## src/rtl/alarm_pkg.sv

```systemverilog
// Shared encodings for the alarm annunciator: FSM states, source codes, lamp bit positions.
package alarm_pkg;

  typedef enum logic [1:0] {
    ST_IDLE     = 2'd0,
    ST_ALERT    = 2'd1,
    ST_SILENCED = 2'd2
  } state_e;

  typedef enum logic [1:0] {
    SRC_NONE    = 2'd0,
    SRC_RAIN    = 2'd1,
    SRC_BURGLAR = 2'd2,
    SRC_FIRE    = 2'd3
  } src_e;

  localparam int unsigned LAMP_W       = 3;
  localparam int unsigned LAMP_RAIN    = 0;
  localparam int unsigned LAMP_BURGLAR = 1;
  localparam int unsigned LAMP_FIRE    = 2;

  // Highest-priority latched source.
  function automatic src_e prio_src(input logic [LAMP_W-1:0] l);
    if (l[LAMP_FIRE])         return SRC_FIRE;
    else if (l[LAMP_BURGLAR]) return SRC_BURGLAR;
    else if (l[LAMP_RAIN])    return SRC_RAIN;
    else                      return SRC_NONE;
  endfunction

endpackage

```

## src/rtl/siren_pattern_gen.sv

```systemverilog
// Siren pattern generator: owns the pattern counter and produces the registered siren drive
// for the currently active source (fire steady, burglar 50% duty, rain 25% duty).
module siren_pattern_gen
  import alarm_pkg::*;
#(
  parameter int unsigned BEEP_HALF = 4
) (
  input  logic       clk,
  input  logic       rst,
  input  logic       en,
  input  logic       restart,
  input  logic [1:0] src,
  output logic       siren
);

  localparam int unsigned CNT_W = $clog2(4 * BEEP_HALF);
  localparam int unsigned PER_B = 2 * BEEP_HALF;
  localparam int unsigned PER_R = 4 * BEEP_HALF;

  logic [CNT_W-1:0] cnt_q, cnt_d, last;
  logic             siren_q, siren_d;

  // Counter value for the coming cycle, then the pattern bit at that position.
  always_comb begin
    cnt_d   = '0;
    siren_d = 1'b0;
    last    = (src == SRC_BURGLAR) ? CNT_W'(PER_B - 1) : CNT_W'(PER_R - 1);
    if (en) begin
      if (!restart && (cnt_q != last)) cnt_d = cnt_q + CNT_W'(1);
      case (src)
        SRC_FIRE:              siren_d = 1'b1;
        SRC_BURGLAR, SRC_RAIN: siren_d = (cnt_d < CNT_W'(BEEP_HALF));
        default:               siren_d = 1'b0;
      endcase
    end
  end

  always_ff @(posedge clk) begin
    if (rst) begin
      cnt_q   <= '0;
      siren_q <= 1'b0;
    end else begin
      cnt_q   <= cnt_d;
      siren_q <= siren_d;
    end
  end

  assign siren = siren_q;

endmodule

```

## src/rtl/alarm_annunciator.sv

```systemverilog
// Alarm annunciator: latches fire/burglar/rain levels, runs the ack/silence FSM and drives the siren.
// Optional escalation to call_out is built when ALARM_ESCALATE_EN is defined.
module alarm_annunciator
  import alarm_pkg::*;
#(
  parameter int unsigned BEEP_HALF  = 4,
  parameter int unsigned ESC_CYCLES = 64
) (
  input  logic       clk,
  input  logic       rst,
  input  logic       fire_alarm,
  input  logic       burglar_alarm,
  input  logic       rain_alarm,
  input  logic       ack,
  output logic       siren,
  output logic [2:0] lamp,
  output logic [1:0] active_src,
  output logic [1:0] state,
  output logic       call_out
);

  state_e             state_q, state_d;
  src_e               src_q, src_d;
  logic [LAMP_W-1:0]  latch_q, latch_d;
  logic [LAMP_W-1:0]  ack_mask_q, ack_mask_d;
  logic [LAMP_W-1:0]  in_vec;
  logic               new_src;
  logic               restart;
  logic               siren_en;

  assign in_vec = {fire_alarm, burglar_alarm, rain_alarm};

  // Next state, latch and ack mask; latch bits can only drop while silenced.
  always_comb begin
    state_d    = state_q;
    ack_mask_d = ack_mask_q;
    new_src    = |(in_vec & ~ack_mask_q);
    latch_d    = (state_q == ST_SILENCED) ? in_vec : (latch_q | in_vec);
    case (state_q)
      ST_IDLE: begin
        if (|in_vec) state_d = ST_ALERT;
      end
      ST_ALERT: begin
        if (ack && !new_src) begin
          state_d    = ST_SILENCED;
          ack_mask_d = latch_q | in_vec;
        end
      end
      ST_SILENCED: begin
        if (new_src) begin
          state_d    = ST_ALERT;
          ack_mask_d = '0;
        end else if (latch_d == '0) begin
          state_d    = ST_IDLE;
          ack_mask_d = '0;
        end
      end
      default: begin
        state_d    = ST_IDLE;
        ack_mask_d = '0;
      end
    endcase
    src_d    = prio_src(latch_d);
    siren_en = (state_d == ST_ALERT);
    restart  = siren_en && ((state_q != ST_ALERT) || (src_d != src_q));
  end

  always_ff @(posedge clk) begin
    if (rst) begin
      state_q    <= ST_IDLE;
      src_q      <= SRC_NONE;
      latch_q    <= '0;
      ack_mask_q <= '0;
    end else begin
      state_q    <= state_d;
      src_q      <= src_d;
      latch_q    <= latch_d;
      ack_mask_q <= ack_mask_d;
    end
  end

  siren_pattern_gen #(
    .BEEP_HALF(BEEP_HALF)
  ) u_siren (
    .clk     (clk),
    .rst     (rst),
    .en      (siren_en),
    .restart (restart),
    .src     (src_d),
    .siren   (siren)
  );

  assign lamp       = latch_q;
  assign active_src = src_q;
  assign state      = state_q;

`ifdef ALARM_ESCALATE_EN
  localparam int unsigned ESC_W = $clog2(ESC_CYCLES + 1);

  logic [ESC_W-1:0] esc_q, esc_d;
  logic             call_q, call_d;

  // Saturating count of ALERT cycles; zeroed on entry, frozen elsewhere.
  always_comb begin
    esc_d  = esc_q;
    call_d = call_q;
    if (state_d == ST_ALERT && state_q != ST_ALERT) begin
      esc_d = '0;
    end else if (state_q == ST_ALERT && esc_q != ESC_W'(ESC_CYCLES)) begin
      esc_d = esc_q + ESC_W'(1);
    end
    if (state_q == ST_ALERT && state_d == ST_ALERT && esc_d == ESC_W'(ESC_CYCLES) &&
        (latch_d[LAMP_FIRE] || latch_d[LAMP_BURGLAR])) begin
      call_d = 1'b1;
    end
  end

  always_ff @(posedge clk) begin
    if (rst) begin
      esc_q  <= '0;
      call_q <= 1'b0;
    end else begin
      esc_q  <= esc_d;
      call_q <= call_d;
    end
  end

  assign call_out = call_q;
`else
  logic unused_esc;
  assign unused_esc = ^ESC_CYCLES;
  assign call_out   = 1'b0;
`endif

endmodule

```

## config.mk

```make
export PLATFORM = ihp-sg13g2
export DESIGN_NAME = alarm_annunciator
export DESIGN_NICKNAME = d
export VERILOG_FILES = /design/src/rtl/alarm_pkg.sv /design/src/rtl/siren_pattern_gen.sv /design/src/rtl/alarm_annunciator.sv
export SDC_FILE = /design/constraint.sdc
export NUM_CORES = 1
export LEC_CHECK = 0
export BUFFER_PORTS_ARGS = -buffer_cell sg13g2_buf_4
export CAP_MARGIN = 20
export CORE_AREA = 18 18 81 84
export CTS_CLUSTER_DIAMETER = 60
export DETAILED_ROUTE_END_ITERATION = 10
export DIE_AREA = 0 0 99 102
export PLACE_DENSITY = 0.58
export SETUP_SLACK_MARGIN = 0.15
export SLEW_MARGIN = 20
export SYNTH_ARGS = -nofsm -noshare
export SYNTH_HDL_FRONTEND = slang
export SYNTH_SLANG_ARGS = --single-unit
```

## constraint.sdc

```tcl
create_clock -name clk -period 2.6 [get_ports clk]
set_input_delay 0.39 -clock clk [delete_from_list [all_inputs] [get_ports clk]]
set_output_delay 0.39 -clock clk [all_outputs]
set_load 0.1 [all_outputs]
```

## After elaboration in Yosys (flattened, before gate mapping)

Cells that the tools add are included.

| word-level totals | value |
|---|---|
| logic and storage cells | 54 |
| input port bits | 6 |
| register bits after elaboration | 15 |

| cells by class | value |
|---|---|
| reductions and logical operators | 13 |
| bitwise operators | 5 |
| add/subtract/negate cells | 1 |
| muxes and demuxes | 17 |
| order comparisons | 1 |
| eq/ne operators | 11 |

Operators by type and width:

| kind | number |
|---|---|
| 2-to-1 mux 2 bit | 6 |
| 2-to-1 mux 3 bit | 4 |
| 2-to-1 mux 4 bit | 3 |
| case mux 3 bit (3 select lines) | 1 |
| equality test 2 x 1 -> 1 bit (second input constant) | 3 |
| equality test 2 bit (second input constant) | 3 |
| case mux 2 bit (3 select lines) | 1 |
| OR reduction 3 bit | 2 |
| adder 4 x 1 -> 4 bit (second input constant) | 1 |
| < comparator 4 x 3 -> 1 bit (second input constant) | 1 |
| inequality test 4 bit | 1 |
| OR reduction 2 bit | 2 |
| bitwise AND 3 bit | 1 |
| logical AND 1 bit | 3 |
| logical NOT 3 bit | 1 |
| inequality test 3 x 2 -> 1 bit (second input constant) | 1 |
| inverter 3 bit | 1 |
| bitwise OR 3 bit | 1 |
| AND reduction 3 bit | 1 |
| logical NOT 1 bit | 2 |
| logical NOT 2 bit | 1 |
| inequality test 2 x 1 -> 1 bit (second input constant) | 1 |
| inequality test 2 bit | 1 |
| inequality test 2 bit (second input constant) | 1 |
| 4 further kinds | 5 |

## Logic depth before layout (Yosys ltp)

Gate-level depths: netlist of the first run.

| logic depth | value |
|---|---|
| word-level depth | 15 |
| mapped depth | 5 |
| gate-level depth less buffers | 5 |

## Hierarchy

Synthesis of the first run repeated with hierarchy kept, for this count alone.

| unflattened totals | value |
|---|---|
| cell total of the unflattened synthesis | 88 |
| area, all modules | 1,409.7 um2 |

Modules (own cells, without submodules):

| module | instances | cells an instance | area each (um2) |
|---|---|---|---|
| alarm_annunciator | 1 | 62 | 954.3 |
| siren_pattern_gen | 1 | 26 | 455.4 |

## Worst setup path before layout of the first run

OpenSTA, ideal clock, no wires.

| timing | value |
|---|---|
| kind | reg2reg |
| from | reg state_q[0], in the netlist state[0] |
| to | reg u_siren.cnt_q[1] |
| arrival | 1.315 ns |
| data required time | 2.469 ns |
| cell stages (with the launch flop) | 6 |
| path slack | 1.154 ns |
| path buffers | 0 |
| cells stage by stage | dfrbpq_1 nand2b_2 a21oi_1 xor2_1 a221oi_1 nor3_1 |

| on the way | value |
|---|---|
| longest elaborated chain between the ends | 12 |
| elaborated cells between the ends (all ways) | 27 |
| classes of those cells | 7 x eq/ne; 12 x mux; 1 x bitwise; 7 x reduce/logical |

Ends and longest elaborated chain:

| what | RTL line | source |
|---|---|---|
| from (decl) | alarm_annunciator.sv:22 | `state_e state_q, state_d;` |
| from (signal assigned) | alarm_annunciator.sv:75 | `state_q <= state_d;` |
| equality test 2 bit | alarm_annunciator.sv:38, alarm_annunciator.sv:39 |  |
| 2-to-1 mux 3 bit | alarm_annunciator.sv:38 | `latch_d = (state_q == ST_SILENCED) ? in_vec : (latch_q \| in_vec);` |
| logical NOT 3 bit or 2-to-1 mux 1 bit (tied branches) | alarm_annunciator.sv:53, alarm_pkg.sv:26 |  |
| 2-to-1 mux 2 bit, on equally long branches | alarm_annunciator.sv:53, alarm_pkg.sv:25 |  |
| 2-to-1 mux 2 bit, on equally long branches | alarm_annunciator.sv:50, alarm_pkg.sv:24 |  |
| case mux 2 bit (3 select lines) or inequality test 2 bit (tied branches) | alarm_annunciator.sv:39, alarm_annunciator.sv:65 |  |
| equality test 2 x 1 -> 1 bit or logical OR 1 bit (tied branches) | alarm_annunciator.sv:64, alarm_annunciator.sv:65 |  |
| logical AND 1 bit | alarm_annunciator.sv:65 | `restart = siren_en && ((state_q != ST_ALERT) \|\| (src_d != src_q));` |
| logical NOT 1 bit | siren_pattern_gen.sv:29 | `if (!restart && (cnt_q != last)) cnt_d = cnt_q + CNT_W'(1);` |
| logical AND 1 bit | siren_pattern_gen.sv:29 |  |
| 2-to-1 mux 4 bit | siren_pattern_gen.sv:29 |  |
| 2-to-1 mux 4 bit | siren_pattern_gen.sv:28 | `if (en) begin` |
| to (signal assigned) | siren_pattern_gen.sv:43 | `cnt_q <= cnt_d;` |
| to (decl) | siren_pattern_gen.sv:20 | `logic [CNT_W-1:0] cnt_q, cnt_d, last;` |

Several ways; a longest one is shown, not always the timed one. The select of a mux whose other input is x is not followed.
A chain may end at the register's enable or synchronous reset.

## Worst setup path in the final report of the first run

| timing | value |
|---|---|
| from | reg state_q[0], in the netlist state[0] |
| to | reg u_siren.cnt_q[2] |

The elaborated chain is that of the path after synthesis.

==> results.toml, run 1 <==
[synth]
synth_largest_area_cell = "dfrbpq_1"
ys_seq_area_share_pct = 49.5
synth.lib_cells_used.distinct = 27
synthesis.instances = 94
netlist_top_cells_count = "15 x dfrbpq_1, 11 x o21ai_1, 10 x nor2_1, 7 x a21oi_1, 6 x and2_1"
synth_most_common_cell = "dfrbpq_1"
synth-main-ff-cell = "dfrbpq_1"
yosys_register_bits = 15
post_synth_main_area_contributors = "dfrbpq_1 50%, o21ai_1 6.7%, nor2_1 4.9%"
post-synth-top-area-fraction_pct = 49.5
netlist_area_um2 = 1480
syn_area_per_cell_um2 = 15.8
yosys_warnings = 1

[cells_and_area]
diodes = 0
area.growth.synth_to_final_pct = 22.5
post_route_cell_area_um2 = 1820
layout.cells.non_filler = 126
nets = 133
post_route_cells_drive_above_1_share_pct = 17.5
layout.core_utilization_pct = 45.3
fillCellCount = 256

[clock_tree]
clk-insertion-delay-late_ns = 0.19
clk_root_buffer_cell = "buf_2"
cts_tree = "done"
cts-htree-levels = 2
cts-buffers-inserted = 5
ctsHoldBuffers = 0
cts.sinks = 15
cts_setup_buffers = 0
clk_pin_slew_worst_paths_ns = 0.05
post_cts_resize_count = 0
max-clock-path-buffers = 2

[route]
detail_route.wirelength_mm = 2.59
viasPerCell = 5.41
routed-via-count = 682
route.antenna.remaining_nets = 0
route.detailed.wl_per_inst_um = 20.5
drc_errors = 0
drt_first_iter_violations = 56
drt_pre_antenna_iters = 4

[worst_setup_path]
timing_worst_setup_path_type = "flop to flop"
crit_path_start_kind = "flop"
critical_path_arrival_ns = 1.31
r2r_setup_slack_ns = 1.35
critical_path.max_fanout = 8
worst_ep_required_time_ns = 2.66
setup.worst_path.end_class = "flop"

[hold_path]
holdCritPathClass = "flop to flop"

[power]
netSwitchingPower_mw = 0.111
power_frac_clock_pct = 18.3
power_per_cell_area_nw_per_um2 = 272
peakVddDrop_mv = 1.34
total_power_mw = 0.495
intPower_mw = 0.383
swShare_pct = 22.5
total_leakage_power_nw = 144
comb_power_share_pct = 15.6
seq_power_share_pct = 66.2

[timing]
period_share_pct = 48.0
postLayoutSetupSlackWorst_ns = 1.35
fin_crit_ns = 1.25
slew_at_the_pin_closest_to_its_max_slew_limit_ns = 0.287
grt_setup_unrepaired = "no"
drv_slew = 0
fanout_violations = 0
clock_skew_ns = 0.00677
finalSetupTns_ns = 0
maxClockFrequency_mhz = 801
worst_slack_on_hold_paths_ns = 0.304
setup_viol = 0
finalHoldViolations = 0
max_slew_margin_vs_limit_pct = 88.6

[global_route]
maximum_number_of_pins_on_one_net_before_global_route_repair = 9
grt_antenna_before_repair = 0
grt_first_pass_wirelength_mm = 4.27
grt_pass1_vias = 722
globalRouteTotalUtil_pct = 4.01
globalRoute.totalOverflow = 0

[run_status]
status = "finished clean"

[place]
placed_cell_area_um2 = 1770
dp.cells = 120
io_buffer_count = 13
worst_setup_slack_post_dpl_ns = 1.33
gp_routability_congestion = 0.471
place_hpwl_mm = 2.04

[die]
row_count = 17
chipWidth_um = 99
ioPinCount = 15
design.die.area_um2 = 10100
start_util_pct = 37.0
chipHeight_um = 102
design.core.area_um2 = 4010
taps = 0

[run]
maxCapViolCount = 0
## metal layers
metal   up-vias  global-route usage (%)  wire length, µm
Metal1      385                       -                -
Metal2      284                    9.45             1360
Metal3       13                    6.76             1190
Metal4        0                  0.0470               39
Metal5        -                       0                0
## registers in the layout (all words and copies together) (netlist names)
register and cells:
state 2, active_src 2, ack_mask_q 3, u_siren.siren 1, u_siren.cnt_q 4, lamp 3
## layout make-up
class / instances / area [µm²] / share of cell area, %
tie: 16 / 116 / 6.39
multi-input combinational: 71 / 700 / 38.5
inverter: 5 / 27.2 / 1.50
clock inverter: 1 / 5.44 / 0.299
clock buffer: 5 / 45.4 / 2.50
timing repair buffer: 13 / 189 / 10.4
sequential: 15 / 735 / 40.4
## logic make-up (layout without fill, tap and decap cells)
family,after synthesis,count (layout),share of synthesized area [%]
simple gates,43,43,26.9
flops,15,15,49.5
compound gates,25,25,17.4
other cells,2,16,0.978
xor+xnor,3,3,2.93
buf+inv,6,24,2.32
## power groups by stage
| stage | clock network, mW | registers (mW) | logic, mW |
|---|---|---|---|
| after floorplan | 0 | 0.357 | 0.0280 |
| after global placement | 0 | 0.331 | 0.0767 |
| after detailed placement | 0 | 0.331 | 0.0774 |
| after CTS | 0.0922 | 0.327 | 0.0776 |
| after global routing | 0.102 | 0.328 | 0.0834 |
| final | 0.0903 | 0.327 | 0.0770 |
## worst max-delay path, cell delays in order (launching register included)
cell and delay (ns):
dfrbpq_1 0.24, nand2b_2 0.19, a21oi_1 0.18, xor2_1 0.12
a221oi_1 0.29, nor3_1 0.10
## cells in the final DEF (no fill, tap or decap), types with 3 or more instances in the layout
master,n
nand3_1,4
nor2b_1,3
nor3_1,5
buf_4,13
nand2_1,3
tiehi,15
dfrbpq_1,15
a21oi_1,7
nor2_1,10
buf_2,5
and2_1,6
o21ai_1,11
nand2b_1,5
inv_1,6
## final timing paths
kind	depth (start not counted)	start	endpoint
max	5	state[0]	u_siren.cnt_q[2]
min	2	ack_mask_q[2]	ack_mask_q[2]
max reg2reg	5	state[0]	u_siren.cnt_q[2]
min reg2reg	2	ack_mask_q[2]	ack_mask_q[2]
Power figures use the tool's default switching activity.
==> run 2: changes to the inputs <==
==> constraint.sdc (replaced) <==
create_clock -name clk -period 1.3 [get_ports clk]
set_input_delay 0.195 -clock clk [delete_from_list [all_inputs] [get_ports clk]]
set_output_delay 0.195 -clock clk [all_outputs]
set_load 0.1 [all_outputs]
==> run 2 against run 1 <==
Against the previous run: routed wire length up 9.4%; hold slack lost 0.15 ns; global-route usage grew 0.26 points; clock power grew 130%; cell area is 5.1% higher; non-clock buffer count increased by 9.
==> results.toml, run 2 (synthesis gave the netlist of run 1 again) <==
[timing]
maxClockFrequency_mhz = 898
fanout_violations = 0
finalHoldViolations = 0
grt_setup_unrepaired = "yes"
setup_viol = 0
period_share_pct = 85.7
max_slew_margin_vs_limit_pct = 92.1
drv_slew = 0
fin_crit_ns = 1.11
slew_at_the_pin_closest_to_its_max_slew_limit_ns = 0.199
finalSetupTns_ns = 0
clock_skew_ns = 0.00447

[cells_and_area]
number_of_flip_flops_in_the_largest_register = 4
fillCellCount = 249
multi_input_comb_area_um2 = 706
nets = 142
max_flop_register = "u_siren.cnt_q"
layout_commonest_cell = "tiehi"
post_route_cells_drive_above_1_share_pct = 19.7
layout.cells.most_common_list = "15 x tiehi, 13 x buf_4, 12 x dfrbpq_1, 11 x o21ai_1"
seqCellArea_um2 = 740
diodes = 0
area.growth.synth_to_final_pct = 28.7

[global_route]
globalRoute.totalOverflow = 0
globalRouteTotalUtil_pct = 4.27
maximum_number_of_pins_on_one_net_before_global_route_repair = 9
grt_pass1_vias = 744
grt_first_pass_wirelength_mm = 4.41
grt_antenna_before_repair = 0

[worst_setup_path]
critical_path.max_fanout = 7
setup.worst_path.end_class = "flop"
critPathBufInv = 1
critPathSlowestCell = "dfrbpq_2"
cpLargestDelayFamily = "simple AND/OR/NAND/NOR gates"
critical_path_arrival_ns = 1.17
worst_ep_required_time_ns = 1.35
timing_worst_setup_path_type = "flop to flop"
timing.critical_path.slowest_cell_delay_ns = 0.21
crit_path_start_kind = "flop"
timing.critical_path.cells = "nand2b_2 > a21o_2 > nor4_2 > a221oi_1 > buf_2 > nor3_1"

[die]
chipWidth_um = 99
taps = 0
design.core.area_um2 = 4010
ioPinCount = 15
design.die.area_um2 = 10100
chipHeight_um = 102
row_count = 17
start_util_pct = 37.0

[route]
viasPerCell = 5.37
routed-via-count = 736
detail_route.wirelength_mm = 2.83
route.antenna.remaining_nets = 0
drt_first_iter_violations = 51
route.detailed.wl_per_inst_um = 20.7
drt_pre_antenna_iters = 4
drc_errors = 0

[clock_tree]
cts.sinks = 15
cts_tree = "done"
cts-htree-levels = 2
clk-insertion-delay-late_ns = 0.19
clk_root_buffer_cell = "buf_2"
cts-buffers-inserted = 5
clk_pin_slew_worst_paths_ns = 0.05
max-clock-path-buffers = 2

[place]
io_buffer_count = 13
gp_routability_congestion = 0.473
place_hpwl_mm = 2.10

[power]
power_per_cell_area_nw_per_um2 = 538
peakVddDrop_mv = 4.23
total_leakage_power_nw = 139
total_power_mw = 1.03

[hold_path]
holdCritPathClass = "input pin to flop"

[run]
maxCapViolCount = 0

[run_status]
status = "finished clean"
## run 2: cell types whose count changed in the layout (fill, tap and decap cells not counted)
cell      previous run  this run
a21oi_1              7         6
a21oi_2              1         2
buf_1                0        10
buf_2                5         6
dfrbpq_1            15        12
dfrbpq_2             0         3
## run 2: metrics by stage
stage	hold slack, ns	setup slack [ns]	area [µm²]	instances	util [%]
after floorplan	0.248	0.0855	1600	108	-
after global placement	0.289	0.187	1780	120	44.3
after detailed placement	0.290	0.148	1780	120	44.3
after CTS	0.147	0.150	1850	129	46.2
after global routing	0.131	0.0760	1910	137	47.6
final	0.158	0.186	1910	137	47.6
## run 2: what timing repair did
action	4_1_cts	5_1_grt
setup buffers	1	8
setup endpoints to repair	4	5
resized for setup	0	0
hold buffers	0	0
gates cloned	0	0
pin swaps	1	2
## run 2: path summary, 6_finish.rpt
check / start / endpoint / slack (ns) / cells after the start
worst min-delay path: rst / active_src[1] / 0.16 / 2
worst max-delay path: state[0] / u_siren.cnt_q[2] / 0.19 / 6
worst min register to register: ack_mask_q[0] / ack_mask_q[0] / 0.31 / 2
worst max register to register: state[0] / u_siren.cnt_q[2] / 0.19 / 6
## run 2: layer usage
metal	GRT usage [%]	wire (µm)	vias up
Metal2	11.0	1580	317
Metal1	-	-	406
Metal5	0	0	-
Metal4	0	39	0
Metal3	6.54	1210	13
## run 2: area by class of cell
cell class,count,share of cell area [%]
Inverter,5,1.42
Multi-Input combinational cell,71,36.9
Clock inverter,1,0.285
Clock buffer,7,3.13
Sequential cell,15,38.7
Tie cell,16,6.08
Timing Repair Buffer,22,13.4
## run 2: power by group
| group | internal (mW) | switching (mW) |
|---|---|---|
| Clock | 0.0954 | 0.109 |
| Combinational | 0.0535 | 0.113 |
| Sequential | 0.643 | 0.0129 |
| Total | 0.791 | 0.236 |
==> run 3: changes to the inputs <==
--- a/config.mk
+++ b/config.mk
@@ -5,13 +5,14 @@
 export SDC_FILE = /design/constraint.sdc
 export NUM_CORES = 1
 export LEC_CHECK = 0
+export ABC_AREA = 1
 export BUFFER_PORTS_ARGS = -buffer_cell sg13g2_buf_4
 export CAP_MARGIN = 20
 export CORE_AREA = 18 18 81 84
 export CTS_CLUSTER_DIAMETER = 60
 export DETAILED_ROUTE_END_ITERATION = 10
 export DIE_AREA = 0 0 99 102
-export PLACE_DENSITY = 0.58
+export PLACE_DENSITY = 0.57
 export SETUP_SLACK_MARGIN = 0.15
 export SLEW_MARGIN = 20
 export SYNTH_ARGS = -nofsm -noshare
==> run 3 against run 2 <==
Against the previous run: clock power fell by 3%; critical path type unchanged; routed wire length fell by 12%; setup slack got worse by 0.0052 ns; utilization rose by 0.72 points; sequential power barely moved; register-to-register slack barely moved; cell area rose by 1.5%; clock skew rose by 0.0067 ns.
==> results.toml, run 3 <==
[synth]
synthesis.instances = 104
netlist_top_cells_count = "25 x nand2_1, 15 x dfrbpq_1, 15 x inv_1, 11 x nor2_1, 10 x a21oi_1"
synth.lib_cells_used.distinct = 21
ys_seq_area_share_pct = 50.4
syn_area_per_cell_um2 = 14.0
post-synth-top-area-fraction_pct = 50.4
synth-main-ff-cell = "dfrbpq_1"
yosys_warnings = 1
synth_largest_area_cell = "dfrbpq_1"
post_synth_main_area_contributors = "dfrbpq_1 50%, nand2_1 12%, a21oi_1 6.2%"
netlist_area_um2 = 1460
synth_most_common_cell = "nand2_1"
yosys_register_bits = 15

[worst_setup_path]
setup.worst_path.end_class = "flop"
setup.worst_path.start = "state[1]"
critical_path_arrival_ns = 1.19
rr_startpoint = "state[1]"
worst_ep_required_time_ns = 1.37
timing_worst_setup_path_type = "flop to flop"
crit_path_start_kind = "flop"
critical_path.max_fanout = 6

[timing]
clock_skew_ns = 0.0112
fanout_violations = 0
fin_crit_ns = 1.12
postLayoutSetupSlackWorst_ns = 0.181
slew_at_the_pin_closest_to_its_max_slew_limit_ns = 0.160
worst_slack_on_hold_paths_ns = 0.140
finalHoldViolations = 0
drv_slew = 0
grt_setup_unrepaired = "yes"
setup_viol = 0
finalSetupTns_ns = 0
max_slew_margin_vs_limit_pct = 93.6
maxClockFrequency_mhz = 894
period_share_pct = 86.1

[route]
route.detailed.wl_per_inst_um = 16.7
wirelength_metal2_mm = 1.32
detail_route.wirelength_mm = 2.50
route.antenna.remaining_nets = 0
viasPerCell = 4.80
drc_errors = 0
drt_pre_antenna_iters = 4
routed-wl-metal3_mm = 1.14
top_signal_layer_used = "Metal4"
routed-wl-metal4_um = 39
routed-via-count = 720
drt_first_iter_violations = 87

[run]
maxCapViolCount = 0

[place]
worst_setup_slack_post_dpl_ns = 0.0615
placed_cell_area_um2 = 1760
dp.cells = 131
place_hpwl_mm = 1.84
gp_routability_congestion = 0.458
io_buffer_count = 13

[cells_and_area]
diodes = 0
number_of_flip_flops_in_the_largest_register = 4
max_flop_register = "u_siren.cnt_q"
layout_commonest_cell = "nand2_1"
post_route_cells_drive_above_1_share_pct = 26.7
nets = 156
layout.core_utilization_pct = 48.4
area.growth.synth_to_final_pct = 33.1
layout.cells.most_common_list = "17 x nand2_1, 16 x inv_1, 15 x tiehi, 14 x buf_1, 13 x buf_4"
layout.cells.non_filler = 150
post_route_cell_area_um2 = 1940

[die]
design.core.area_um2 = 4010
chipHeight_um = 102
chipWidth_um = 99
ioPinCount = 15
design.die.area_um2 = 10100
start_util_pct = 36.3
row_count = 17
taps = 0

[power]
power_per_cell_area_nw_per_um2 = 533
total_leakage_power_nw = 137
peakVddDrop_mv = 4.48
total_power_mw = 1.03

[clock_tree]
cts-buffers-inserted = 5
cts_tree = "done"
clk_root_buffer_cell = "buf_2"
max-clock-path-buffers = 2
cts-htree-levels = 2
cts.sinks = 15
clk-insertion-delay-late_ns = 0.19
ctsHoldBuffers = 0
clk_pin_slew_worst_paths_ns = 0.06

[global_route]
globalRoute.totalOverflow = 0
globalRouteTotalUtil_pct = 3.80
grt_antenna_before_repair = 0
grt_first_pass_wirelength_mm = 3.97
grt_pass1_vias = 711
maximum_number_of_pins_on_one_net_before_global_route_repair = 8

[hold_path]
holdCritPathClass = "input pin to flop"
startpoint_of_the_tightest_hold_check_path = "rst"

[run_status]
status = "finished clean"
## run 3: where the power goes
| group | total, mW | internal [mW] | switching (mW) |
|---|---|---|---|
| registers | 0.657 | 0.647 | 0.00933 |
| logic | 0.180 | 0.0554 | 0.125 |
| clock network | 0.198 | 0.0869 | 0.111 |
| total | 1.03 | 0.790 | 0.245 |
## run 3: area by class of cell
type	instances	area, µm²
Fill cell	250	2070
Sequential cell	15	744
Multi-Input combinational cell	69	637
Timing Repair Buffer	27	292
Tie cell	16	116
Inverter	16	92.5
Clock buffer	6	52.6
Clock inverter	1	5.44
## run 3: kinds of logic (layout without fill, tap and decap cells)
family	Yosys count	in the layout	synth area share, %
buf+inv	18	50	7.35
simple gates	51	51	28.4
other cells	2	16	0.996
flops	15	15	50.4
xor+xnor	3	3	2.99
compound gates	15	15	9.84
## run 3: path summary, 6_finish.rpt
check | endpoint | slack, ns | depth (start not counted)
worst max-delay path | u_siren.siren | 0.18 | 11
worst min-delay path | active_src[0] | 0.14 | 2
worst max register to register | u_siren.siren | 0.18 | 11
worst min register to register | u_siren.cnt_q[0] | 0.28 | 1
## run 3: worst max-delay path, stage by stage (launching register included)
cell      delay (ns)
dfrbpq_2        0.23
nand2_2         0.08
a21oi_2         0.14
nand2_2         0.08
nand2_2         0.04
nand2_2         0.04
nor2_2          0.07
nand2_2         0.06
nand2_2         0.05
nand3_1         0.10
nand2_1         0.05
a21oi_1         0.05
## run 3: metal layers
layer	GRT usage (%)	up-vias
Metal3	6.35	8
Metal4	0	0
Metal2	9.07	304
Metal1	-	408
Metal5	0	-
## run 3: what timing repair did
action / in CTS / in global routing
endpoints found under the setup margin: 3 / 8
pin swaps: 1 / 9
setup buffers: 4 / 8
gates resized for setup: 1 / 9
